===== src/rtl/lsfr_rng_if.sv =====
// Handshake bundle for lsfr_rng: the start/restart strobe in, the registered
// random value out. S_WIDTH must match the attached lsfr_rng instance.
interface lsfr_rng_if #(
  parameter int S_WIDTH = 8
);
  logic               in_valid;
  logic [S_WIDTH-1:0] random_num_ff_o;

  modport master (
    output in_valid,
    input  random_num_ff_o
  );

  modport slave (
    input  in_valid,
    output random_num_ff_o
  );
endinterface


===== src/rtl/lsfr_rng.sv =====
// Fibonacci LFSR pseudo-random source, seeded from RANDOM_SEED, free-running once started.
// Optional feature macro: LSFR_LOCKUP_GUARD_EN (forces a zero seed/state to 1).
module lsfr_rng #(
  parameter int unsigned S_WIDTH     = 8,
  parameter int unsigned RANDOM_SEED = 8'd1
) (
  input  logic       clk,
  input  logic       rst_n,
  lsfr_rng_if.slave  bus
);

  localparam logic [S_WIDTH-1:0] SEED_RAW = S_WIDTH'(RANDOM_SEED);
  localparam logic [S_WIDTH-1:0] ONE      = {{(S_WIDTH-1){1'b0}}, 1'b1};

`ifdef LSFR_LOCKUP_GUARD_EN
  localparam logic [S_WIDTH-1:0] SEED = (SEED_RAW == '0) ? ONE : SEED_RAW;
`else
  localparam logic [S_WIDTH-1:0] SEED = SEED_RAW;
`endif

  typedef enum logic {
    IDLE = 1'b0,
    RUN  = 1'b1
  } state_t;

  state_t             state_q;
  state_t             state_d;
  logic [S_WIDTH-1:0] lfsr_q;
  logic [S_WIDTH-1:0] lfsr_d;
  logic [S_WIDTH-1:0] lfsr_step;
  logic               fb;

  // Maximal-length taps; tap n refers to lfsr_q[n-1].
  generate
    case (S_WIDTH)
      3:  begin : g_taps3  assign fb = lfsr_q[2]  ^ lfsr_q[1];                          end
      4:  begin : g_taps4  assign fb = lfsr_q[3]  ^ lfsr_q[2];                          end
      5:  begin : g_taps5  assign fb = lfsr_q[4]  ^ lfsr_q[2];                          end
      6:  begin : g_taps6  assign fb = lfsr_q[5]  ^ lfsr_q[4];                          end
      7:  begin : g_taps7  assign fb = lfsr_q[6]  ^ lfsr_q[5];                          end
      8:  begin : g_taps8  assign fb = lfsr_q[7]  ^ lfsr_q[5]  ^ lfsr_q[4] ^ lfsr_q[3]; end
      9:  begin : g_taps9  assign fb = lfsr_q[8]  ^ lfsr_q[4];                          end
      10: begin : g_taps10 assign fb = lfsr_q[9]  ^ lfsr_q[6];                          end
      11: begin : g_taps11 assign fb = lfsr_q[10] ^ lfsr_q[8];                          end
      12: begin : g_taps12 assign fb = lfsr_q[11] ^ lfsr_q[5]  ^ lfsr_q[3] ^ lfsr_q[0]; end
      13: begin : g_taps13 assign fb = lfsr_q[12] ^ lfsr_q[3]  ^ lfsr_q[2] ^ lfsr_q[0]; end
      14: begin : g_taps14 assign fb = lfsr_q[13] ^ lfsr_q[4]  ^ lfsr_q[2] ^ lfsr_q[0]; end
      15: begin : g_taps15 assign fb = lfsr_q[14] ^ lfsr_q[13];                         end
      16: begin : g_taps16 assign fb = lfsr_q[15] ^ lfsr_q[14] ^ lfsr_q[12] ^ lfsr_q[3]; end
      default: begin : g_bad_width
        $fatal(1, "lsfr_rng: S_WIDTH=%0d is outside the supported range 3..16", S_WIDTH);
      end
    endcase
  endgenerate

  assign lfsr_step = {lfsr_q[S_WIDTH-2:0], fb};

  always_comb begin
    state_d = state_q;
    lfsr_d  = lfsr_q;
    case (state_q)
      IDLE: begin
        if (bus.in_valid) begin
          lfsr_d  = SEED;
          state_d = RUN;
        end
      end
      RUN: begin
        if (bus.in_valid) begin
          lfsr_d = SEED;
`ifdef LSFR_LOCKUP_GUARD_EN
        end else if (lfsr_q == '0) begin
          lfsr_d = ONE;
`endif
        end else begin
          lfsr_d = lfsr_step;
        end
      end
      default: begin
        state_d = IDLE;
      end
    endcase
  end

  // Reset reloads the seed so the output shows it before any clock edge.
  always_ff @(posedge clk or negedge rst_n) begin
    if (!rst_n) begin
      state_q <= IDLE;
      lfsr_q  <= SEED;
    end else begin
      state_q <= state_d;
      lfsr_q  <= lfsr_d;
    end
  end

  assign bus.random_num_ff_o = lfsr_q;

endmodule


===== src/flat_wrapper.sv =====
// flat-port wrapper written by rule: the top's interface ports become plain ports
module lsfr_rng_flat 
#(
  parameter int unsigned S_WIDTH     = 8,
  parameter int unsigned RANDOM_SEED = 8'd1
)
  (clk, rst_n, bus_in_valid, bus_random_num_ff_o);
  lsfr_rng_if #(.S_WIDTH(S_WIDTH)) bus_i ();
  input  logic clk;
  input  logic rst_n;
  input wire logic [$bits(bus_i.in_valid)-1:0] bus_in_valid;
  output wire logic [$bits(bus_i.random_num_ff_o)-1:0] bus_random_num_ff_o;
  assign bus_i.in_valid = bus_in_valid;
  assign bus_random_num_ff_o = bus_i.random_num_ff_o;
  lsfr_rng #(.S_WIDTH(S_WIDTH), .RANDOM_SEED(RANDOM_SEED)) u_core (.clk(clk), .rst_n(rst_n), .bus(bus_i));
endmodule

===== config.mk =====
export PLATFORM = asap7
export DESIGN_NAME = lsfr_rng_flat
export DESIGN_NICKNAME = d
export VERILOG_FILES = /design/src/rtl/lsfr_rng_if.sv /design/src/rtl/lsfr_rng.sv /design/src/flat_wrapper.sv
export SDC_FILE = /design/constraint.sdc
export NUM_CORES = 1
export LEC_CHECK = 0
export BUFFER_PORTS_ARGS = -buffer_cell BUFx2_ASAP7_75t_R
export CAP_MARGIN = 20
export CORE_AREA = 1.5 1.5 5.6 5.8
export CORNER = BC
export CTS_BUF_LIST = BUFx16f_ASAP7_75t_R
export CTS_CLUSTER_DIAMETER = 30
export DETAILED_ROUTE_END_ITERATION = 16
export DIE_AREA = 0 0 7.1 7.3
export PLACE_DENSITY = 0.67
export SLEW_MARGIN = 25
export SYNTH_ARGS = -nofsm -noshare
export SYNTH_HDL_FRONTEND = slang
export SYNTH_SLANG_ARGS = --single-unit

===== constraint.sdc =====
# times in ps, capacitances in fF
create_clock -name clk -period 140 [get_ports clk]
set_input_delay 28 -clock clk [delete_from_list [all_inputs] [get_ports clk]]
set_output_delay 28 -clock clk [all_outputs]
set_load 2 [all_outputs]

Word level (Yosys, flattened, before mapping)
Cells that the tools add are included.
{"block": "word_totals", "reg_bits": 9, "input_bits": 3, "output_inout_bits": 8, "wordCells": 12}
{"block": "classes", "n_eq_ne": 1, "muxes": 5, "bitwise_logic": 4}
{"operator": "$mux W8", "count": 2}
{"operator": "$pmux W8 S2", "count": 1}
{"operator": "$xor A1 B1 Y1", "count": 3}
{"operator": "$mux W1", "count": 2}
{"operator": "$ne A2 B2 Y1 const B", "count": 1}
{"operator": "$not A1 Y1", "count": 1}

Longest topological paths before layout
Gate-level depths: netlist of the first run.
{"block": "logic_depth", "ltp_word": 5, "ltp_mapped": 4, "mapped_depth_nobuf": 3}

Least setup slack after synthesis of the first run
Ideal clock, no wire load.
{"block": "synth_path", "path_type": "flip-flop to flip-flop", "start": "register u_core.lfsr_q[7] (netlist: u_core.bus.random_num_ff_o[7])", "end": "register u_core.lfsr_q[0] (netlist: u_core.bus.random_num_ff_o[0])", "setup_ps": 15.0, "t_arrival_ps": 98.0, "t_required_ps": 125.0, "slack_ps": 27.1, "stages_incl_launch_ff": 4, "n_path_buf": 0, "period_less_slack_ps": 112.9, "path_cell_list": "DFFASRHQNx1 -> XNOR2x2 -> XNOR2x1 -> AOI21x1"}
{"block": "synth_via", "elab_chain_cells": 5}
{"element": "start, declared", "line": "lsfr_rng.sv:28", "rtl": "logic [S_WIDTH-1:0] lfsr_q;"}
{"element": "start signal, assigned", "line": "lsfr_rng.sv:92", "rtl": "lfsr_q <= lfsr_d;"}
{"element": "$xor A1 B1 Y1 (3 in series)", "line": "lsfr_rng.sv:41", "rtl": "8: begin : g_taps8 assign fb = lfsr_q[7] ^ lfsr_q[5] ^ lfsr_q[4] ^ lfsr_q[3]; end"}
{"element": "$mux W8", "line": "lsfr_rng.sv:69", "rtl": "if (bus.in_valid) begin"}
{"element": "$pmux W8 S2", "line": "lsfr_rng.sv:61", "rtl": "case (state_q)"}
Every way passes these cells.
A chain may end at the register's enable or synchronous reset.

Final worst setup path of the first run
{"block": "layout_path", "start": "register u_core.lfsr_q[4] (netlist: u_core.bus.random_num_ff_o[4])", "end": "output bus_random_num_ff_o[4]"}
{"element": "end, declared", "line": "flat_wrapper.sv:12", "rtl": "output wire logic [$bits(bus_i.random_num_ff_o)-1:0] bus_random_num_ff_o;"}
No word-level cell between the ends.

==> metrics.yaml, run 1 <==
design_area_um2: 9.29
p_per_area_nw_per_um2: 36300
fin_crit_ps: 133
crit_path_start_kind: "register"
async_reset_ff_frac: 1.00
cts_tree: "done"
yosysSeqAreaShare: 0.529
io_pins: 11
max-vdd-ir-drop_mv: 9.55
slew_viol_final: 0
die_area_um2: 51.8
cp_data_arrival_time_ps: 105
worstSetupEndpoint: "bus_random_num_ff_o[4]"
ant_nets: 0
clk_latency_ps: 27
wirelength_um: 113
ctsResizeCount: 0
yosys.area_share.adder: 0
swShare: 0.196
setup_viol: 0
dpl-instance-area_um2: 8.28
synthDistinctLibCells: 11
r2r_end: "u_core.bus.random_num_ff_o[0]$_DFFE_PN1P_"
worst_slew_pin_slew_ps: 38.3
synthSimpleGateAreaFrac: 0.136
cts.clk_slew.worst_paths_ps: 6
drc: 0
cp.required_ps: 112
synthDominantCellAreaShare: 0.529
route.m3.wl_um: 48
cts_root_buffer: "BUFx16f"
cp-startpoint: "u_core.bus.random_num_ff_o[4]$_DFFE_PN0P_"
regToRegSetupSlack_ps: 22
yosysWarnings: 1
clockBufferDepth: 2
p_leak_nw: 4.94
ctsHoldBuffers: 0
maxCapViolations: 0
synthTopCellsByArea: "DFFASRHQNx1, OA211x2, NAND2x1"
die_w_um: 7.10
pwr-share-seq: 0.206
status: "finished, final reports clean"
overflow: 0
vias: 426
finalHoldViolCount: 0
core_um2: 16.4
initial_core_util: 0.393
layout-drive-gt1-share: 0.375
grt_pass1_vias: 385
drtPass1Iterations: 3
wl_per_cell_um: 1.20
synth-seq-cells: 9
cts.sinks: 9
grt_pass1_wl_um: 182
synth-xor-area-share: 0.0769
reg2reg_depth: 3
synth_compound_gate_area_share: 0.145
insertedDiodeCount: 0
finClkSkew_ps: 0.922
worstSetupEndpointType: "output pin"
layout.nets: 68
period_share: 0.953
worstPathMaxFanout: 3
wl_m2_um: 48
setup_slack_ps: 6.56
cts_buffers: 3
drtIter0Drc: 10
p_comb_frac: 0.058
htreeDepth: 1
portBuffers: 10
fin_tns_setup_ps: 0
syn-cell-area_um2: 6.44
place.gp.congestion: 0.480
postCtsSetupRepairBufs: 0
rows: 15
route.m4.wl_um: 7
r2r-start: "u_core.bus.random_num_ff_o[7]$_DFFE_PN0P_"
ys.flop_type: "DFFASRHQNx1"
synth_top_area_cell: "DFFASRHQNx1"
clock.fmax_ghz: 7.49
dpl_worst_slack_ps: 24.2
hp-class: "input port to async pin"
crit_type: "register to output pin"
dpl.hpwl_um: 83.7
switchingPower_w: 0.0000660
grt_max_degree: 12
synth_comb_area_leader: "compound AO/OA/AOI/OAI gates"
syn_area_per_cell_um2: 0.153
netlist_top_cells_count: "DFFASRHQNx1, INVx1, NAND2x1, OA211x2"
clkPwrFrac: 0.736
grtUsageTotal: 0.0302
syn_inst: 42
syn_to_final_growth_pct: 44.1
rsz0062_at_grt: "false"
slew-limit-headroom: 0.880
dieHeight_um: 7.30
via_per_inst: 4.53
p_int_w: 0.000271
## state kept, by name (all words and copies together) (netlist names)
signal	flops
u_core.state_q	1
u_core.bus.random_num_ff_o	8
## through the flow
stage / std cells / utilization / total power (W) / hold WS (ps)
after CTS: 94 / 0.566 / 0.000338 / 2.36
after detailed placement: 90 / 0.505 / 0.0000899 / 32.9
after global routing: 94 / 0.566 / 0.000345 / 0.780
after floorplan: 50 / - / 0.0000821 / 2.21
after global placement: 90 / 0.505 / 0.0000899 / 33.0
final: 94 / 0.566 / 0.000337 / 1.36
## layout make-up
cell class	count	area, µm²
clock buffer	3	0.962
fill	89	7.12
multi-input combinational	21	2.30
timing repair buffer	12	0.904
sequential	9	3.41
tie	9	0.394
inverter	9	0.394
tap	30	0.875
clock inverter	1	0.0437
## worst min-delay path by stage
| stage | start | end | slack [ps] | depth (start not counted) |
|---|---|---|---|---|
| global placement | rst_n | u_core.bus.random_num_ff_o[2]$_DFFE_PN0P_ | 33 | 1 |
| detailed placement | rst_n | u_core.bus.random_num_ff_o[2]$_DFFE_PN0P_ | 33 | 1 |
| CTS | rst_n | u_core.bus.random_num_ff_o[2]$_DFFE_PN0P_ | 2 | 1 |
| global route | rst_n | u_core.bus.random_num_ff_o[2]$_DFFE_PN0P_ | 0.8 | 1 |
| finish | rst_n | u_core.bus.random_num_ff_o[2]$_DFFE_PN0P_ | 1 | 1 |
| floorplan | rst_n | u_core.bus.random_num_ff_o[0]$_DFFE_PN1P_ | 2 | 0 |
## logic make-up after synthesis
family	after synthesis
buffers and inverters	11
and+or+nand+nor	10
DFF	9
AOI/OAI and AO/OA	8
xor gates and xnor gates	3
other	1
## critical path, stage by stage, from the launching register on
cell and delay [ps]:
DFFASRHQNx1 48, INVx1 13, BUFx2 17
## placed cells by master, fill, tap and decap left out, drive strengths merged
master | netlist | layout
TIEHI | 1 | 9
BUF | 2 | 15
NOR2 | 1 | 1
AOI21 | 1 | 1
XNOR2 | 3 | 3
INV | 9 | 10
DFFASRHQN | 9 | 9
NAND2 | 8 | 8
AND3 | 1 | 1
OA211 | 7 | 7
## power groups by stage
stage | registers (W) | logic, W | clock network [W]
global route | 0.0000695 | 0.0000208 | 0.000255
floorplan | 0.0000698 | 0.0000123 | 0
global placement | 0.0000701 | 0.0000198 | 0
CTS | 0.0000694 | 0.0000199 | 0.000249
finish | 0.0000693 | 0.0000197 | 0.000248
detailed placement | 0.0000701 | 0.0000198 | 0
## layer usage
metal	global-route usage	part of all wire
M5	0.0170	0.071
M4	0.0235	0.062
M6	0	0
M7	0	0
M2	0.0639	0.42
M3	0.0467	0.42
(Power assumes the default switching activity.)
==> inputs of run 2 (changes only) <==
--- a/config.mk
+++ b/config.mk
@@ -7,14 +7,17 @@
 export LEC_CHECK = 0
 export BUFFER_PORTS_ARGS = -buffer_cell BUFx2_ASAP7_75t_R
 export CAP_MARGIN = 20
-export CORE_AREA = 1.5 1.5 5.6 5.8
+export CELL_PAD_IN_SITES_DETAIL_PLACEMENT = 1
+export CELL_PAD_IN_SITES_GLOBAL_PLACEMENT = 1
+export CORE_MARGIN = 1.5
+export CORE_UTILIZATION = 40
 export CORNER = BC
 export CTS_BUF_LIST = BUFx16f_ASAP7_75t_R
-export CTS_CLUSTER_DIAMETER = 30
+export CTS_CLUSTER_DIAMETER = 40
 export DETAILED_ROUTE_END_ITERATION = 16
-export DIE_AREA = 0 0 7.1 7.3
-export PLACE_DENSITY = 0.67
+export PLACE_DENSITY = 0.8
 export SLEW_MARGIN = 25
 export SYNTH_ARGS = -nofsm -noshare
 export SYNTH_HDL_FRONTEND = slang
 export SYNTH_SLANG_ARGS = --single-unit
+export TNS_END_PERCENT = 30
==> run 2 against run 1 <==
- critical path depth stayed put
- clock skew decreased by 0.20 ps
- clock power about the same
- worst hold slack got worse by 0.10 ps
- sequential power barely moved
- fmax is 1.9% lower
- first-iteration DRC count rose by 70%
- largest cell class unchanged
- global-route usage is 0.83 points higher
- sequential share of layout area grew 0.23 points
- register-to-register slack is essentially flat
- sequential cell count unchanged
- worst setup slack worse by 2.5 ps
==> metrics.yaml, run 2 (synthesis gave the netlist of run 1 again) <==
dpl.hpwl_um: 99.9
drc: 0
maxCapViolations: 0
grt_max_degree: 10
io_pins: 11
mostFrequentLayoutCells: "INVx1, BUFx2, DFFASRHQNx1, TIEHIx1, NAND2x1"
clockBufferDepth: 2
p_per_area_nw_per_um2: 36700
drtIter0Drc: 17
cts.sinks: 9
final_core_util: 0.611
via_per_inst: 4.99
drtPass1Iterations: 2
cts_buffers: 3
route.m4.wl_um: 8
cts_tree: "done"
portBuffers: 10
grt_pass1_wl_um: 221
layout-drive-gt1-share: 0.375
hp-class: "input port to async pin"
clk_latency_ps: 27
grt_pass1_vias: 446
layout.nets: 68
largest_reg_flops: 8
wl_per_cell_um: 1.53
core_um2: 15.1
max-vdd-ir-drop_mv: 9.48
setup_viol: 0
finalHoldViolCount: 0
dp.cells: 88
place.gp.congestion: 0.514
worstSetupEndpointType: "output pin"
r2r_end: "u_core.bus.random_num_ff_o[0]$_DFFE_PN1P_"
grtUsageTotal: 0.0385
crit_path_start_kind: "register"
p_leak_nw: 4.94
slew_viol_final: 0
htreeDepth: 1
status: "finished, final reports clean"
die_w_um: 7.01
cp.required_ps: 112
rsz0062_at_grt: "false"
fin_crit_ps: 136
syn_to_final_growth_pct: 43.2
cts_root_buffer: "BUFx16f"
rows: 14
regToRegSetupSlack_ps: 23
wl_m2_um: 48
wirelength_um: 141
worst_slew_pin_slew_ps: 41.6
finClkSkew_ps: 0.723
route.m3.wl_um: 77
cp_data_arrival_time_ps: 108
die_area_um2: 49.2
ant_nets: 0
period_share: 0.971
initial_core_util: 0.427
ctsResizeCount: 0
worstPathMaxFanout: 3
overflow: 0
postCtsSetupRepairBufs: 0
cts.clk_slew.worst_paths_ps: 6
crit_type: "register to output pin"
final_cells: 92
topRoutingLayerUsed: "M5"
slew-limit-headroom: 0.870
vias: 459
fin_tns_setup_ps: 0
dieHeight_um: 7.01
reg2reg_depth: 3
clock.fmax_ghz: 7.35
r2r-start: "u_core.bus.random_num_ff_o[7]$_DFFE_PN0P_"
ctsHoldBuffers: 0
insertedDiodeCount: 0
cp-startpoint: "u_core.bus.random_num_ff_o[5]$_DFFE_PN0P_"
==> run 2: cell counts in the layout (fill, tap and decap cells not counted) <==
Identical to the previous run, type by type.
==> run 2: area by class of cell <==
| cell class | count | area [µm²] |
|---|---|---|
| clock buffer | 3 | 0.962 |
| multi-input combinational | 21 | 2.30 |
| inverter | 9 | 0.394 |
| clock inverter | 1 | 0.0437 |
| tie | 9 | 0.394 |
| sequential | 9 | 3.41 |
| timing repair buffer | 12 | 0.904 |
| tap | 28 | 0.816 |
| fill | 116 | 5.88 |
==> run 2: how the worst max path moves through the flow <==
stage | endpoint | slack [ps] | cells past startpoint
after floorplan | u_core.bus.random_num_ff_o[0]$_DFFE_PN1P_ | 27 | 3
after global placement | u_core.bus.random_num_ff_o[0]$_DFFE_PN1P_ | 24 | 3
after detailed placement | u_core.bus.random_num_ff_o[0]$_DFFE_PN1P_ | 24 | 3
after CTS | bus_random_num_ff_o[5] | 5 | 2
after global routing | bus_random_num_ff_o[5] | 3 | 2
final | bus_random_num_ff_o[5] | 4 | 2
==> run 2: metal layers <==
metal | up-vias | track usage
M7 | - | 0
M6 | 0 | 0
M5 | 0 | 0.0248
M4 | 12 | 0.0202
M3 | 26 | 0.0805
M2 | 258 | 0.0639
M1 | 163 | -
==> run 2: critical path, cell delays in order, from the launching register on <==
cell         delay, ps
DFFASRHQNx1         48
INVx1               14
BUFx2               18
==> run 2: stage by stage <==
| stage | setup WS [ps] | total power, W | hold WS [ps] | instance area [µm²] |
|---|---|---|---|---|
| 2_1_floorplan | 27.1 | 0.0000821 | 2.21 | 6.79 |
| 3_3_place_gp | 24.2 | 0.0000898 | 32.9 | 8.22 |
| 3_5_place_dp | 23.7 | 0.0000901 | 32.7 | 8.22 |
| 4_1_cts | 4.61 | 0.000340 | 1.90 | 9.23 |
| 5_1_grt | 2.98 | 0.000347 | 0.665 | 9.23 |
| 6_report | 4.01 | 0.000338 | 1.26 | 9.23 |
==> run 2: power by group <==
group | switching (W) | internal, W
combinational | 0.0000119 | 0.00000805
sequential | 0.00000248 | 0.0000670
clock | 0.0000529 | 0.000196
